==> src/rtl/digit_match_pkg.sv <==
// Shared constants, FSM state type and the row-popcount helper used by the
// digit template matcher.
package digit_match_pkg;

   localparam int ROWS    = 16;
   localparam int ROW_W   = 16;
   localparam int SCORE_W = 9;
   localparam int DIGIT_W = 4;
   localparam int MATCH_W = 5;

   localparam logic [SCORE_W-1:0] MIN_SCORE_DEF = 9'd192;

   typedef enum logic [1:0] {
      IDLE  = 2'd0,
      SCAN  = 2'd1,
      FLUSH = 2'd2,
      DONE  = 2'd3
   } state_t;

   function automatic logic [MATCH_W-1:0] popcount16(input logic [ROW_W-1:0] v);
      logic [MATCH_W-1:0] cnt;
      cnt = 5'd0;
      for (int i = 0; i < ROW_W; i++) begin
         cnt = cnt + {4'd0, v[i]};
      end
      return cnt;
   endfunction

endpackage

==> src/rtl/row_popcount.sv <==
// Number of agreeing pixels between one template row and one image row (0..16).
module row_popcount
   import digit_match_pkg::*;
(
   input  logic [ROW_W-1:0]   i_tmpl,
   input  logic [ROW_W-1:0]   i_img,
   output logic [MATCH_W-1:0] o_match
);

   // XNOR marks agreeing pixels, popcount sums them
   always_comb begin
      o_match = popcount16(~(i_tmpl ^ i_img));
   end

endmodule

==> src/rtl/digit_match_sched.sv <==
// Scans all digit templates against the captured image row by row and reports
// the best-matching digit. Optional per-digit score readback: DIGIT_SCORES_EN.
module digit_match_sched
   import digit_match_pkg::*;
#(
   parameter int                 NUM_DIGITS = 10,
   parameter logic [SCORE_W-1:0] MIN_SCORE  = MIN_SCORE_DEF
)(
   input  logic               clk,
   input  logic               rst_n,
   input  logic               start,
   input  logic               abort,
   output logic [DIGIT_W-1:0] rom_sel,
   output logic [3:0]         rom_addr,
   input  logic [ROW_W-1:0]   tmpl_row,
   output logic [3:0]         img_addr,
   input  logic [ROW_W-1:0]   img_row,
   output logic               busy,
   output logic               done,
   output logic [DIGIT_W-1:0] digit,
   output logic [SCORE_W-1:0] score,
   output logic               no_match
`ifdef DIGIT_SCORES_EN
   ,
   input  logic [DIGIT_W-1:0] score_rd_sel,
   output logic [SCORE_W-1:0] score_rd
`endif
);

   localparam logic [DIGIT_W-1:0] LAST_SEL = DIGIT_W'(NUM_DIGITS - 1);

   state_t               r_state;
   state_t               w_next;
   logic [DIGIT_W-1:0]   r_sel;
   logic [3:0]           r_addr;
   logic [MATCH_W-1:0]   w_match;
   logic                 w_last_issue;
   logic                 w_scan_start;

   logic                 r_s1_vld;
   logic                 r_s1_last;
   logic [MATCH_W-1:0]   r_s1_match;
   logic [DIGIT_W-1:0]   r_s1_digit;

   logic [SCORE_W-1:0]   r_acc;
   logic [SCORE_W-1:0]   r_best_score;
   logic [DIGIT_W-1:0]   r_best_digit;
   logic [SCORE_W-1:0]   w_total;
   logic                 w_upd;
   logic [SCORE_W-1:0]   w_final_score;
   logic [DIGIT_W-1:0]   w_final_digit;

   logic [DIGIT_W-1:0]   r_digit;
   logic [SCORE_W-1:0]   r_score;
   logic                 r_no_match;

   row_popcount u_row_popcount (
      .i_tmpl  (tmpl_row),
      .i_img   (img_row),
      .o_match (w_match)
   );

   assign w_last_issue = (r_sel == LAST_SEL) && (r_addr == 4'd15);
   assign w_scan_start = ((r_state == IDLE) || (r_state == DONE)) && (w_next == SCAN);

   // State register
   always_ff @(posedge clk or negedge rst_n) begin
      if (!rst_n) begin
         r_state <= IDLE;
      end else begin
         r_state <= w_next;
      end
   end

   // Next-state logic; abort overrides everything including a same-cycle start
   always_comb begin
      w_next = r_state;
      if (abort) begin
         w_next = IDLE;
      end else begin
         case (r_state)
            IDLE:    w_next = start ? SCAN : IDLE;
            SCAN:    w_next = w_last_issue ? FLUSH : SCAN;
            FLUSH:   w_next = DONE;
            DONE:    w_next = start ? SCAN : IDLE;
            default: w_next = IDLE;
         endcase
      end
   end

   // FSM-decoded outputs
   always_comb begin
      busy = 1'b0;
      done = 1'b0;
      case (r_state)
         IDLE:    begin busy = 1'b0; done = 1'b0; end
         SCAN:    begin busy = 1'b1; done = 1'b0; end
         FLUSH:   begin busy = 1'b1; done = 1'b0; end
         DONE:    begin busy = 1'b1; done = 1'b1; end
         default: begin busy = 1'b0; done = 1'b0; end
      endcase
   end

   // Issue counters; held at zero outside an ongoing scan
   always_ff @(posedge clk or negedge rst_n) begin
      if (!rst_n) begin
         r_sel  <= 4'd0;
         r_addr <= 4'd0;
      end else if ((r_state == SCAN) && (w_next == SCAN)) begin
         r_addr <= r_addr + 4'd1;
         if (r_addr == 4'd15) begin
            r_sel <= r_sel + 4'd1;
         end
      end else begin
         r_sel  <= 4'd0;
         r_addr <= 4'd0;
      end
   end

   // Stage 1: registered row match with its digit/last-row tags
   always_ff @(posedge clk or negedge rst_n) begin
      if (!rst_n) begin
         r_s1_vld   <= 1'b0;
         r_s1_last  <= 1'b0;
         r_s1_match <= 5'd0;
         r_s1_digit <= 4'd0;
      end else begin
         r_s1_vld   <= (r_state == SCAN) && !abort;
         r_s1_last  <= (r_addr == 4'd15);
         r_s1_match <= w_match;
         r_s1_digit <= r_sel;
      end
   end

   assign w_total       = r_acc + {4'd0, r_s1_match};
   assign w_upd         = r_s1_vld && r_s1_last && (w_total > r_best_score);
   assign w_final_score = w_upd ? w_total : r_best_score;
   assign w_final_digit = w_upd ? r_s1_digit : r_best_digit;

   // Stage 2: per-digit accumulation and strict-greater best tracking
   always_ff @(posedge clk or negedge rst_n) begin
      if (!rst_n) begin
         r_acc        <= 9'd0;
         r_best_score <= 9'd0;
         r_best_digit <= 4'd0;
      end else if (abort || w_scan_start) begin
         r_acc        <= 9'd0;
         r_best_score <= 9'd0;
         r_best_digit <= 4'd0;
      end else if (r_s1_vld) begin
         r_acc        <= r_s1_last ? 9'd0 : w_total;
         r_best_score <= w_final_score;
         r_best_digit <= w_final_digit;
      end
   end

   // Result registers; the final row drains during FLUSH so its total is folded in here
   always_ff @(posedge clk or negedge rst_n) begin
      if (!rst_n) begin
         r_digit    <= 4'd0;
         r_score    <= 9'd0;
         r_no_match <= 1'b1;
      end else if ((r_state == FLUSH) && !abort) begin
         r_digit    <= w_final_digit;
         r_score    <= w_final_score;
         r_no_match <= (w_final_score < MIN_SCORE);
      end
   end

   assign rom_sel  = r_sel;
   assign rom_addr = r_addr;
   assign img_addr = r_addr;
   assign digit    = r_digit;
   assign score    = r_score;
   assign no_match = r_no_match;

`ifdef DIGIT_SCORES_EN
   logic [SCORE_W-1:0] r_dscore [NUM_DIGITS];

   // Per-digit totals, captured at each digit's last row; only reset clears them
   always_ff @(posedge clk or negedge rst_n) begin
      if (!rst_n) begin
         for (int i = 0; i < NUM_DIGITS; i++) begin
            r_dscore[i] <= 9'd0;
         end
      end else if (r_s1_vld && r_s1_last) begin
         for (int i = 0; i < NUM_DIGITS; i++) begin
            if (r_s1_digit == DIGIT_W'(i)) begin
               r_dscore[i] <= w_total;
            end
         end
      end
   end

   // Readback mux; out-of-range selects read as zero
   always_comb begin
      score_rd = 9'd0;
      for (int i = 0; i < NUM_DIGITS; i++) begin
         if (score_rd_sel == DIGIT_W'(i)) begin
            score_rd = r_dscore[i];
         end else begin
            score_rd = score_rd;
         end
      end
   end
`endif

endmodule

==> config.mk <==
export PLATFORM = ihp-sg13g2
export DESIGN_NAME = digit_match_sched
export DESIGN_NICKNAME = d
export VERILOG_FILES = /design/src/rtl/digit_match_pkg.sv /design/src/rtl/row_popcount.sv /design/src/rtl/digit_match_sched.sv
export SDC_FILE = /design/constraint.sdc
export NUM_CORES = 1
export LEC_CHECK = 0
export BUFFER_PORTS_ARGS = -buffer_cell sg13g2_buf_4
export CAP_MARGIN = 25
export CORE_ASPECT_RATIO = 1.2
export CORE_MARGIN = 20
export CORE_UTILIZATION = 42
export CTS_CLUSTER_DIAMETER = 100
export DETAILED_ROUTE_END_ITERATION = 7
export HOLD_SLACK_MARGIN = 0.03
export PLACE_DENSITY_LB_ADDON = 0.08
export SETUP_SLACK_MARGIN = 0.3
export SLEW_MARGIN = 20
export SYNTH_ARGS = -nofsm -noshare
export SYNTH_HDL_FRONTEND = slang
export SYNTH_SLANG_ARGS = --single-unit
==> constraint.sdc <==
create_clock -name clk -period 2.7 [get_ports clk]
set_input_delay 0.27 -clock clk [delete_from_list [all_inputs] [get_ports clk]]
set_output_delay 0.27 -clock clk [all_outputs]
set_load 0.05 [all_outputs]
==> results of run 1 <==
[state kept, by name, indices dropped and copies added (netlist names)]
register	count
r_best_score	9
r_s1_digit	4
r_s1_match	5
r_state	2
r_best_digit	4
digit	4
score	9
img_addr	4
rom_sel	4
r_s1_vld	1
r_s1_last	1
no_match	1
r_acc	9
[final cells by class]
cell class	count	area [um2]	share of cell area, %
clock buffer	17	749	8.02
sequential	57	2800	30.0
inverter	22	120	1.28
timing repair buffer	120	1410	15.1
multi-input combinational	393	4230	45.2
clock inverter	7	38.1	0.408
[Yosys cell counts (14+ instances only)]
cell type,number,area (um2)
inv_1,22,120
nand2_1,35,254
a21o_1,17,216
a221oi_1,15,218
nor3_1,28,254
nor2_1,50,363
dfrbpq_1,57,2790
nand3_1,32,290
xor2_1,14,203
a21oi_1,18,163
buf_1,21,152
xnor2_1,46,668
o21ai_1,42,381
[routing by layer]
| layer | up-vias | part of all wire [%] | track usage [%] |
|---|---|---|---|
| Metal1 | 2025 | - | - |
| Metal5 | - | 0.23 | 0 |
| Metal2 | 1661 | 53 | 17.5 |
| Metal3 | 88 | 42 | 10.2 |
| Metal4 | 3 | 4.6 | 0.117 |
[critical path, cell delays in order (launching register included)]
cell and delay, ps:
dfrbpq_2 200, xnor2_1 140, buf_2 110, o21ai_1 80, nand4_1 190, a22oi_1 170
buf_1 110, a221oi_1 110, or2_1 140, a221oi_1 170, nand4_1 160, buf_2 160
buf_4 120, nor3_1 140, nor4_2 80, o21ai_1 80
[stage by stage]
| step | utilization [%] | hold WS [ps] |
|---|---|---|
| 5_1_grt | 53.1 | 106 |
| 6_report | 53.1 | 126 |
| 2_1_floorplan | - | 299 |
| 4_1_cts | 51.7 | 114 |
| 3_5_place_dp | 47.0 | 240 |
| 3_3_place_gp | 47.0 | 237 |
[cells by family (layout without fill, tap and decap cells)]
kind of cell,after synthesis,in the layout
AND/OR/NAND/NOR,221,221
multiplexers,2,2
flip-flops,57,57
XOR/XNOR,60,60
AO/OA/AOI/OAI,110,110
buffers and inverters,65,166
[final timing paths]
| kind | startpoint | to | slack [ps] | depth (start not counted) |
|---|---|---|---|---|
| worst max-delay path | r_s1_match[1] | score[1] | 410 | 15 |
| worst min register to register | rom_sel[2] | r_s1_digit[2] | 250 | 0 |
| worst max register to register | r_s1_match[1] | score[1] | 410 | 15 |
| min in group asynchronous | rst_n | r_best_score[7] | 370 | 2 |
| max in group asynchronous | rst_n | r_acc[0] | 1780 | 4 |
| worst min-delay path | abort | r_state[1] | 130 | 2 |
[power groups by stage]
stage                     clock [mW]  combinational (mW)  sequential (mW)
after floorplan                    0               0.546             1.29
after global placement             0               0.679             1.28
after detailed placement           0               0.694             1.28
after CTS                       1.26               0.705             1.27
after global routing            1.30               0.818             1.28
final                           1.23               0.740             1.27
[cell usage in the layout (no fill, tap or decap), drive strengths merged]
cell,synthesis,final
and2,11,11
or3,4,4
a21o,17,17
nor4,13,13
nand3b,2,2
nor2b,10,10
or2,8,8
a21oi,23,23
xnor2,46,46
dfrbpq,57,57
inv,22,29
or4,1,1
nand2,36,36
and3,3,3
a22oi,13,13
nor3,33,33
and4,4,4
nand2b,7,7
mux2,2,2
xor2,14,14
o21ai,42,42
nand3,32,32
nand4,7,7
buf,42,137
nor2,50,50
a221oi,15,15
[repair_timing]
item | 4_1_cts | 5_1_grt
gates cloned | 0 | 0
setup buffers | 5 | 18
gates resized for setup | 0 | 24
pin swaps | 4 | 22
endpoints found under the setup margin | 14 | 25
==> results.md, run 1 <==
* # fillers at 1030
* Post-synthesis simple-gate area fraction at ~27%
* DRC Markers at 0
* Total negative slack at 0 ps
* Failing checks: fanout limit
* Top_reg_cell synth: dfrbpq_1
* Syn-to-layout area delta at 23.0%
* Vias at around 3800
* Wire length on Metal2 at 7.89 mm
* Mapped Cells at 515
* Clock latency at the later pin of the worst-skew pair at 290 ps
* Yosys warnings at 1
* Max Buffers Root-to-Sink at 2
* H-tree depth at 4
* Internal Pwr Total at 2.47 mW
* Row Count at 38
* Iter 0 DRT Violations at 291
* Metal4 WL at 681 um
* Synth unique cells at 35
* Fin crit period at 2290 ps
* Setup Viol. Count Final at 0
* Crit. End Element: register
* DRT Wirelength at 14.9 mm
* CTS Hold Bufs at 0
* Initial antenna violation count at 0
* Place WS at 208 ps
* Max cap viols at 0
* Post-synthesis average cell area at 14.7 um2
* Die area at 30500 um2
* Total nets after synthesis at 551
* Hold Violations, Final at 0
* #FFs+latches synth at between 50 and 60
* Reg power frac at about two fifths
* Share of cells above drive strength 1 at about a fifth
* Net switching fraction of the power at a little under a quarter
* Clock root cell: buf_8
* Hold Path Class: input pin to register
* Clock skew at a little over 8 ps
* Worst setup margin at 406 ps
* CP startpoint kind: register
* P_leak at 573 nW
* Total power at approximately 3.2 mW
* All-layer global routing usage at 6.76%
* Starting Density at between 40% and 50%
* Post-synthesis compound-gate area fraction at 15.7%
* Unrepaired setup endpoints after global routing: true
* Max-fanout violation count at 1
* Mux share of post-synthesis cell area at 0.478%
* Total grt overflow at 0
* PwrDens at between 300 and 400 nW/um2
* # diodes at 0
* CP max FO at 8
* Tap Cells at 0
* Die Ht at 187 um
* First-pass DRT Iterations at 4
* Fraction of synthesized cell area in xor and xnor cells at a little under an eighth
* Max VDD drop at 6070 uV
* Largest net degree at the start of global routing at 17
* Crit share post-route at roughly 85%
* Largest family of logic cells by synthesized area: simple AND/OR/NAND/NOR gates
* Vias/cell at 6.13
* CTS Buf Count at 17
* Wirelength per Cell at around 24 um
* Synth Cell Area at 7600 um2
* Clk slew on worst S/H paths at about 30 ps
* Critical path data arrival time at 2460 ps
* CTS Sinks at 57
* P_sw at 0.773 mW
* # IOs at 64
* CP required at 2860 ps
* Status: complete, but fails checks
* CTS tree: built
* Slew HR at 87.7%
* Logic pwr share at 22.8%
* Area after DPL at approximately 8300 um2
* Final net count at 647
* Post-route cell area at approximately 9300 um2
* Fin. max-slew vios at 0
* Filler-free cell count of the finished design at 616
* Core ar. at between 15000 and 20000 um2
* Worst Tran Pin Value at ~310 ps
* Clock share of power at 38.0%
* Seq/Total Area, Yosys at 36.8%
* CP Class: register to register
* Die Span X at 163 um
* Antenna-violating nets left at 0
* # placed instances at ~570
* Hpwl dp at 11.7 mm
* WL Metal3 at ~6.2 mm
* Fmax achieved at 436 MHz
* RePlAce Congestion at 0.548
* Vias in the first global route at approximately 3700
* First-pass GRT wire length at around 24 mm
* I/O Buffers at 63
(Power assumes the default switching activity.)
==> run 2, diff against run 1 <==
==> constraint.sdc (replaced) <==
create_clock -name clk -period 1.8 [get_ports clk]
set_input_delay 0.18 -clock clk [delete_from_list [all_inputs] [get_ports clk]]
set_output_delay 0.18 -clock clk [all_outputs]
set_load 0.05 [all_outputs]
==> results.md, run 2 (same netlist as run 1, synthesis figures left out) <==
* Clock skew at 4.06 ps
* Hold Violations, Final at 0
* Vias at between 4000 and 5000
* Max-fanout violation count at 1
* Place WS at -447 ps
* Clk slew on worst S/H paths at 30 ps
* Hold Path Class: input pin to async pin
* Final core occ at 60.9%
* Core ar. at 17600 um2
* P_leak at 512 nW
* Hpwl dp at 12.8 mm
* Fmax achieved at approximately 460 MHz
* CP cell instances: buf_2 > nor2_1 > buf_1 > or3_1 > a221oi_1 > buf_1 > a21oi_1 > a221oi_1 > nor4_1 > a221oi_1 > nand4_1 > buf_4 > buf_1 > buf_8 > nor3_2 > nor4_2 > o21ai_1
* Final net count at 769
* # placed instances at 670
* I/O Buffers at 63
* Row Count at 38
* Worst path max stage delay at 200 ps
* CTS tree: built
* # diodes at 0
* Sequential cell area at 2800 um2
* CP max FO at 7
* Max cap viols at 0
* Area after DPL at 9120 um2
* Largest net degree at the start of global routing at 17
* CP Class: register to register
* Most frequent cells in the layout: buf_1, buf_4, dfrbpq_1, nor2_1, xnor2_1
* Filler-free cell count of the finished design at 746
* Max VDD drop at 22200 uV
* Max Buffers Root-to-Sink at 2
* Clock root cell: buf_8
* Worst setup margin at -393 ps
* Tap Cells at 0
* Total grt overflow at 0
* Iter 0 DRT Violations at 133
* Slew HR at between 80% and 90%
* Die area at roughly 30000 um2
* Syn-to-layout area delta at 40.9%
* Wire length on Metal2 at 9.31 mm
* Crit. End Element: register
* Die Span X at 163 um
* PwrDens at about 500 nW/um2
* CP startpoint kind: register
* Starting Density at a little over two fifths
* Setup Viol. Count Final at 25
* # fillers at 928
* Critical path data arrival time at ~2400 ps
* CP max-delay cell: dfrbpq_2
* Failing checks: fanout limit, setup timing
* R2R Setup Slk at -390 ps
* Antenna-violating nets left at 0
* DRC Markers at 0
* Fin. max-slew vios at 0
* Top sig layer: Metal4
* Worst Tran Pin Value at roughly 280 ps
* Footprint of the multi-input gates at 4420 um2
* Initial antenna violation count at 0
* Vias in the first global route at approximately 4300
* Wirelength per Cell at 22.0 um
* First-pass GRT wire length at roughly 27 mm
* Metal4 WL at 593 um
* RePlAce Congestion at ~0.56
* Share of cells above drive strength 1 at 24.1%
* CTS Buf Count at 17
* Die Ht at roughly 190 um
* Vias/cell at 5.63
* All-layer global routing usage at under 10%
* Unrepaired setup endpoints after global routing: true
* DRT Wirelength at 16.4 mm
* WL Metal3 at 6.54 mm
* First-pass DRT Iterations at 4
* # IOs at 64
* CTS Sinks at 57
* H-tree depth at 4
* Post-route cell area at 10700 um2
* Crit share post-route at 122%
* Clock latency at the later pin of the worst-skew pair at 290 ps
* Commonest non-fill, non-tap cell in the layout: buf_1
* Fin crit period at roughly 2200 ps
* CP required at 1960 ps
* Status: complete, but fails checks
* Worst reg2reg path depth at 17
run 2: cell count changes in the layout (fill, tap and decap cells not counted), sizes merged:
| cell | previous run | this run |
|---|---|---|
| buf | 137 | 266 |
| dlygate4sd3 | 0 | 1 |
run 2: layout make-up:
type	count	share of cell area [%]
multi-input combinational	393	41.3
sequential	57	26.1
clock buffer	25	7.54
clock inverter	7	0.356
timing repair buffer	242	23.6
inverter	22	1.12
run 2: power breakdown:
group | internal, mW | switching (mW)
sequential | 1.86 | 0.0435
combinational | 0.805 | 0.743
clock | 1.39 | 0.514
total | 4.05 | 1.30
run 2: through the flow:
stage | setup TNS [ps] | power, mW | hold slack (ps)
4_1_cts | -7160 | 5.29 | 89.6
3_5_place_dp | -10130 | 3.16 | 255
5_1_grt | -13600 | 5.61 | 89.7
2_1_floorplan | -3920 | 2.79 | 236
3_3_place_gp | -8690 | 3.13 | 244
6_report | -8530 | 5.35 | 101
run 2: worst paths after layout:
check | start | end
max | r_s1_match[1] | digit[3]
max reg2reg | r_s1_match[1] | digit[3]
min in group clk | start | r_state[0]
min | rst_n | r_best_score[5]
max in group asynchronous | rst_n | r_best_digit[3]
min reg2reg | rom_sel[0] | r_s1_digit[0]
run 2: what timing repair did:
action,CTS,global route
pin swaps,56,29
hold buffers,1,0
setup endpoints to repair,32,34
hold endpoints to repair,1,0
setup buffers,36,7
gates resized for setup,44,21
run 2: metal layers:
layer   vias up  global-route usage, %
Metal3       90                   11.0
Metal2     1827                   20.3
Metal5        -                      0
Metal4        0                      0
Metal1     2281                      -
run 2: worst max-delay path: cells and delay by family, from the launching register on:
family | cells | cell delay [ps]
DFF | 1 | 200
buffers and inverters | 6 | 600
AOI/OAI and AO/OA | 5 | 640
and+or+nand+nor | 6 | 600
==> run 3, diff against run 2 <==
--- a/config.mk
+++ b/config.mk
@@ -14,7 +14,6 @@
 export DETAILED_ROUTE_END_ITERATION = 7
 export HOLD_SLACK_MARGIN = 0.03
 export PLACE_DENSITY_LB_ADDON = 0.08
-export SETUP_SLACK_MARGIN = 0.3
 export SLEW_MARGIN = 20
 export SYNTH_ARGS = -nofsm -noshare
 export SYNTH_HDL_FRONTEND = slang
==> results.md, run 3 (same netlist as run 1, synthesis figures left out) <==
* DRC Markers at 0
* Max-fanout violation count at 1
* Clk slew on worst S/H paths at 30 ps
* Unrepaired setup endpoints after global routing: true
* Crit share post-route at 125%
* Die Ht at 187 um
* CTS Buf Count at 17
* Most frequent cells in the layout: buf_1, buf_4, dfrbpq_1, nor2_1, xnor2_1
* Initial antenna violation count at 0
* Final net count at 747
* Vias in the first global route at about 4200
* Row Count at 38
* Slew HR at 89.0%
* Hold Path Class: input pin to async pin
* CP startpoint kind: register
* Failing checks: fanout limit, setup timing
* Total power at a little over 5 mW
* Fin crit period at 2250 ps
* Metal3 Use GR at 11.3%
* Crit. End Element: register
* CP max-delay cell: dfrbpq_2
* CP required at 1960 ps
* CP cell instances: xnor2_1 > buf_2 > o21ai_1 > nand4_1 > a22oi_1 > a21o_1 > nand4_1 > o21ai_1 > nand4_1 > buf_2 > buf_8 > buf_8 > nor3_2 > nor4_2 > o21ai_1
* # diodes at 0
* Tap Cells at 0
* Clock root cell: buf_8
* Critical path data arrival time at 2410 ps
* Top Usage Layer GRT: Metal2
* CP top delay family: compound AO/OA/AOI/OAI gates
* Vias/cell at between 5 and 6
* All-layer global routing usage at 7.47%
* Hpwl dp at 12.8 mm
* Commonest non-fill, non-tap cell in the layout: buf_1
* Final core occ at 59.2%
* Worst path max stage delay at 200 ps
* First-pass DRT Iterations at 4
* P_leak at 523 nW
* Largest net degree at the start of global routing at 17
* Max VDD drop at 16900 uV
* Worst setup margin at -445 ps
* Vias at around 4100
* Clock latency at the later pin of the worst-skew pair at 300 ps
* Fin. max-slew vios at 0
* # IOs at 64
* Clock skew at 13.8 ps
* DRT Wirelength at 16.2 mm
* CP max FO at 7
* CTS tree: built
* Worst Path Buf+Inv at 4
* Antenna-violating nets left at 0
* RePlAce Congestion at 0.566
* CP Class: register to register
* Core ar. at around 18000 um2
* Worst Tran Pin Value at 277 ps
* I/O Buffers at 63
* First-pass GRT wire length at 26.5 mm
* Fmax achieved at 445 MHz
* Share of cells above drive strength 1 at 21.5%
* Max cap viols at 0
* Syn-to-layout area delta at 37.0%
* Total grt overflow at 0
* Die area at about 30000 um2
* H-tree depth at 4
* Wirelength per Cell at 22.4 um
* Starting Density at 43.2%
* Hold Violations, Final at 0
* GR Util Metal2 at 19.3%
* Max Buffers Root-to-Sink at 2
* Place WS at -432 ps
* Die Span X at 163 um
* # fillers at 967
* Metal4 Resource Use GR at 0.0877%
* Status: complete, but fails checks
* PwrDens at 496 nW/um2
* CTS Sinks at 57
* Iter 0 DRT Violations at 224
* Total negative slack at -9640 ps
* Setup Viol. Count Final at 25
## run 3: worst paths after layout
check / from / slack (ps) / to / cells after the start
max in group asynchronous: rst_n / 1180 / score[2] / 3
max reg2reg: r_acc[1] / -450 / score[1] / 15
min in group clk: start / 130 / r_state[0] / 3
min reg2reg: rom_sel[3] / 250 / r_s1_digit[3] / 0
min: rst_n / 80 / rom_sel[2] / 1
max: r_acc[1] / -450 / score[1] / 15
## run 3: routing by layer
layer	part of all wire, %	wire length, um	up-vias
Metal5	0	0	-
Metal4	4.6	748	0
Metal1	-	-	2242
Metal2	54	8720	1791
Metal3	42	6740	108
## run 3: stage by stage
| step | area [um2] | std cells | hold slack, ps |
|---|---|---|---|
| 5_1_grt | 10400 | 724 | 75.0 |
| 6_report | 10400 | 724 | 79.7 |
| 3_5_place_dp | 9130 | 668 | 245 |
| 3_3_place_gp | 9130 | 668 | 237 |
| 4_1_cts | 10300 | 719 | 72.7 |
| 2_1_floorplan | 7670 | 515 | 236 |
## run 3: worst register-to-register path: stages (launching register included)
cell      delay [ps]
dfrbpq_2         200
xnor2_1          130
buf_2            110
o21ai_1           90
nand4_1          180
a22oi_1          190
a21o_1           150
nand4_1          140
o21ai_1          180
nand4_1          170
buf_2            140
buf_8             90
buf_8             70
nor3_2           110
nor4_2            70
o21ai_1           80
## run 3: timing repair
action	4_1_cts	5_1_grt
pin swaps	25	24
setup endpoints to repair	27	28
hold buffers	1	0
gates resized for setup	27	13
setup buffers	19	10
hold endpoints to repair	2	0
## run 3: cell type report
type                    count  area (um2)  share of cell area, %
inverters                  22         120                   1.15
clock inverters             7        38.1                  0.366
clock buffers              25         807                   7.76
multi-input cells         393        4370                   42.0
repair buffers            220        2280                   21.9
flip-flops and latches     57        2800                   26.9
## run 3: power breakdown
| part | internal [mW] | switching [mW] |
|---|---|---|
| registers | 1.85 | 0.0401 |
| clock network | 1.39 | 0.539 |
| logic | 0.659 | 0.681 |
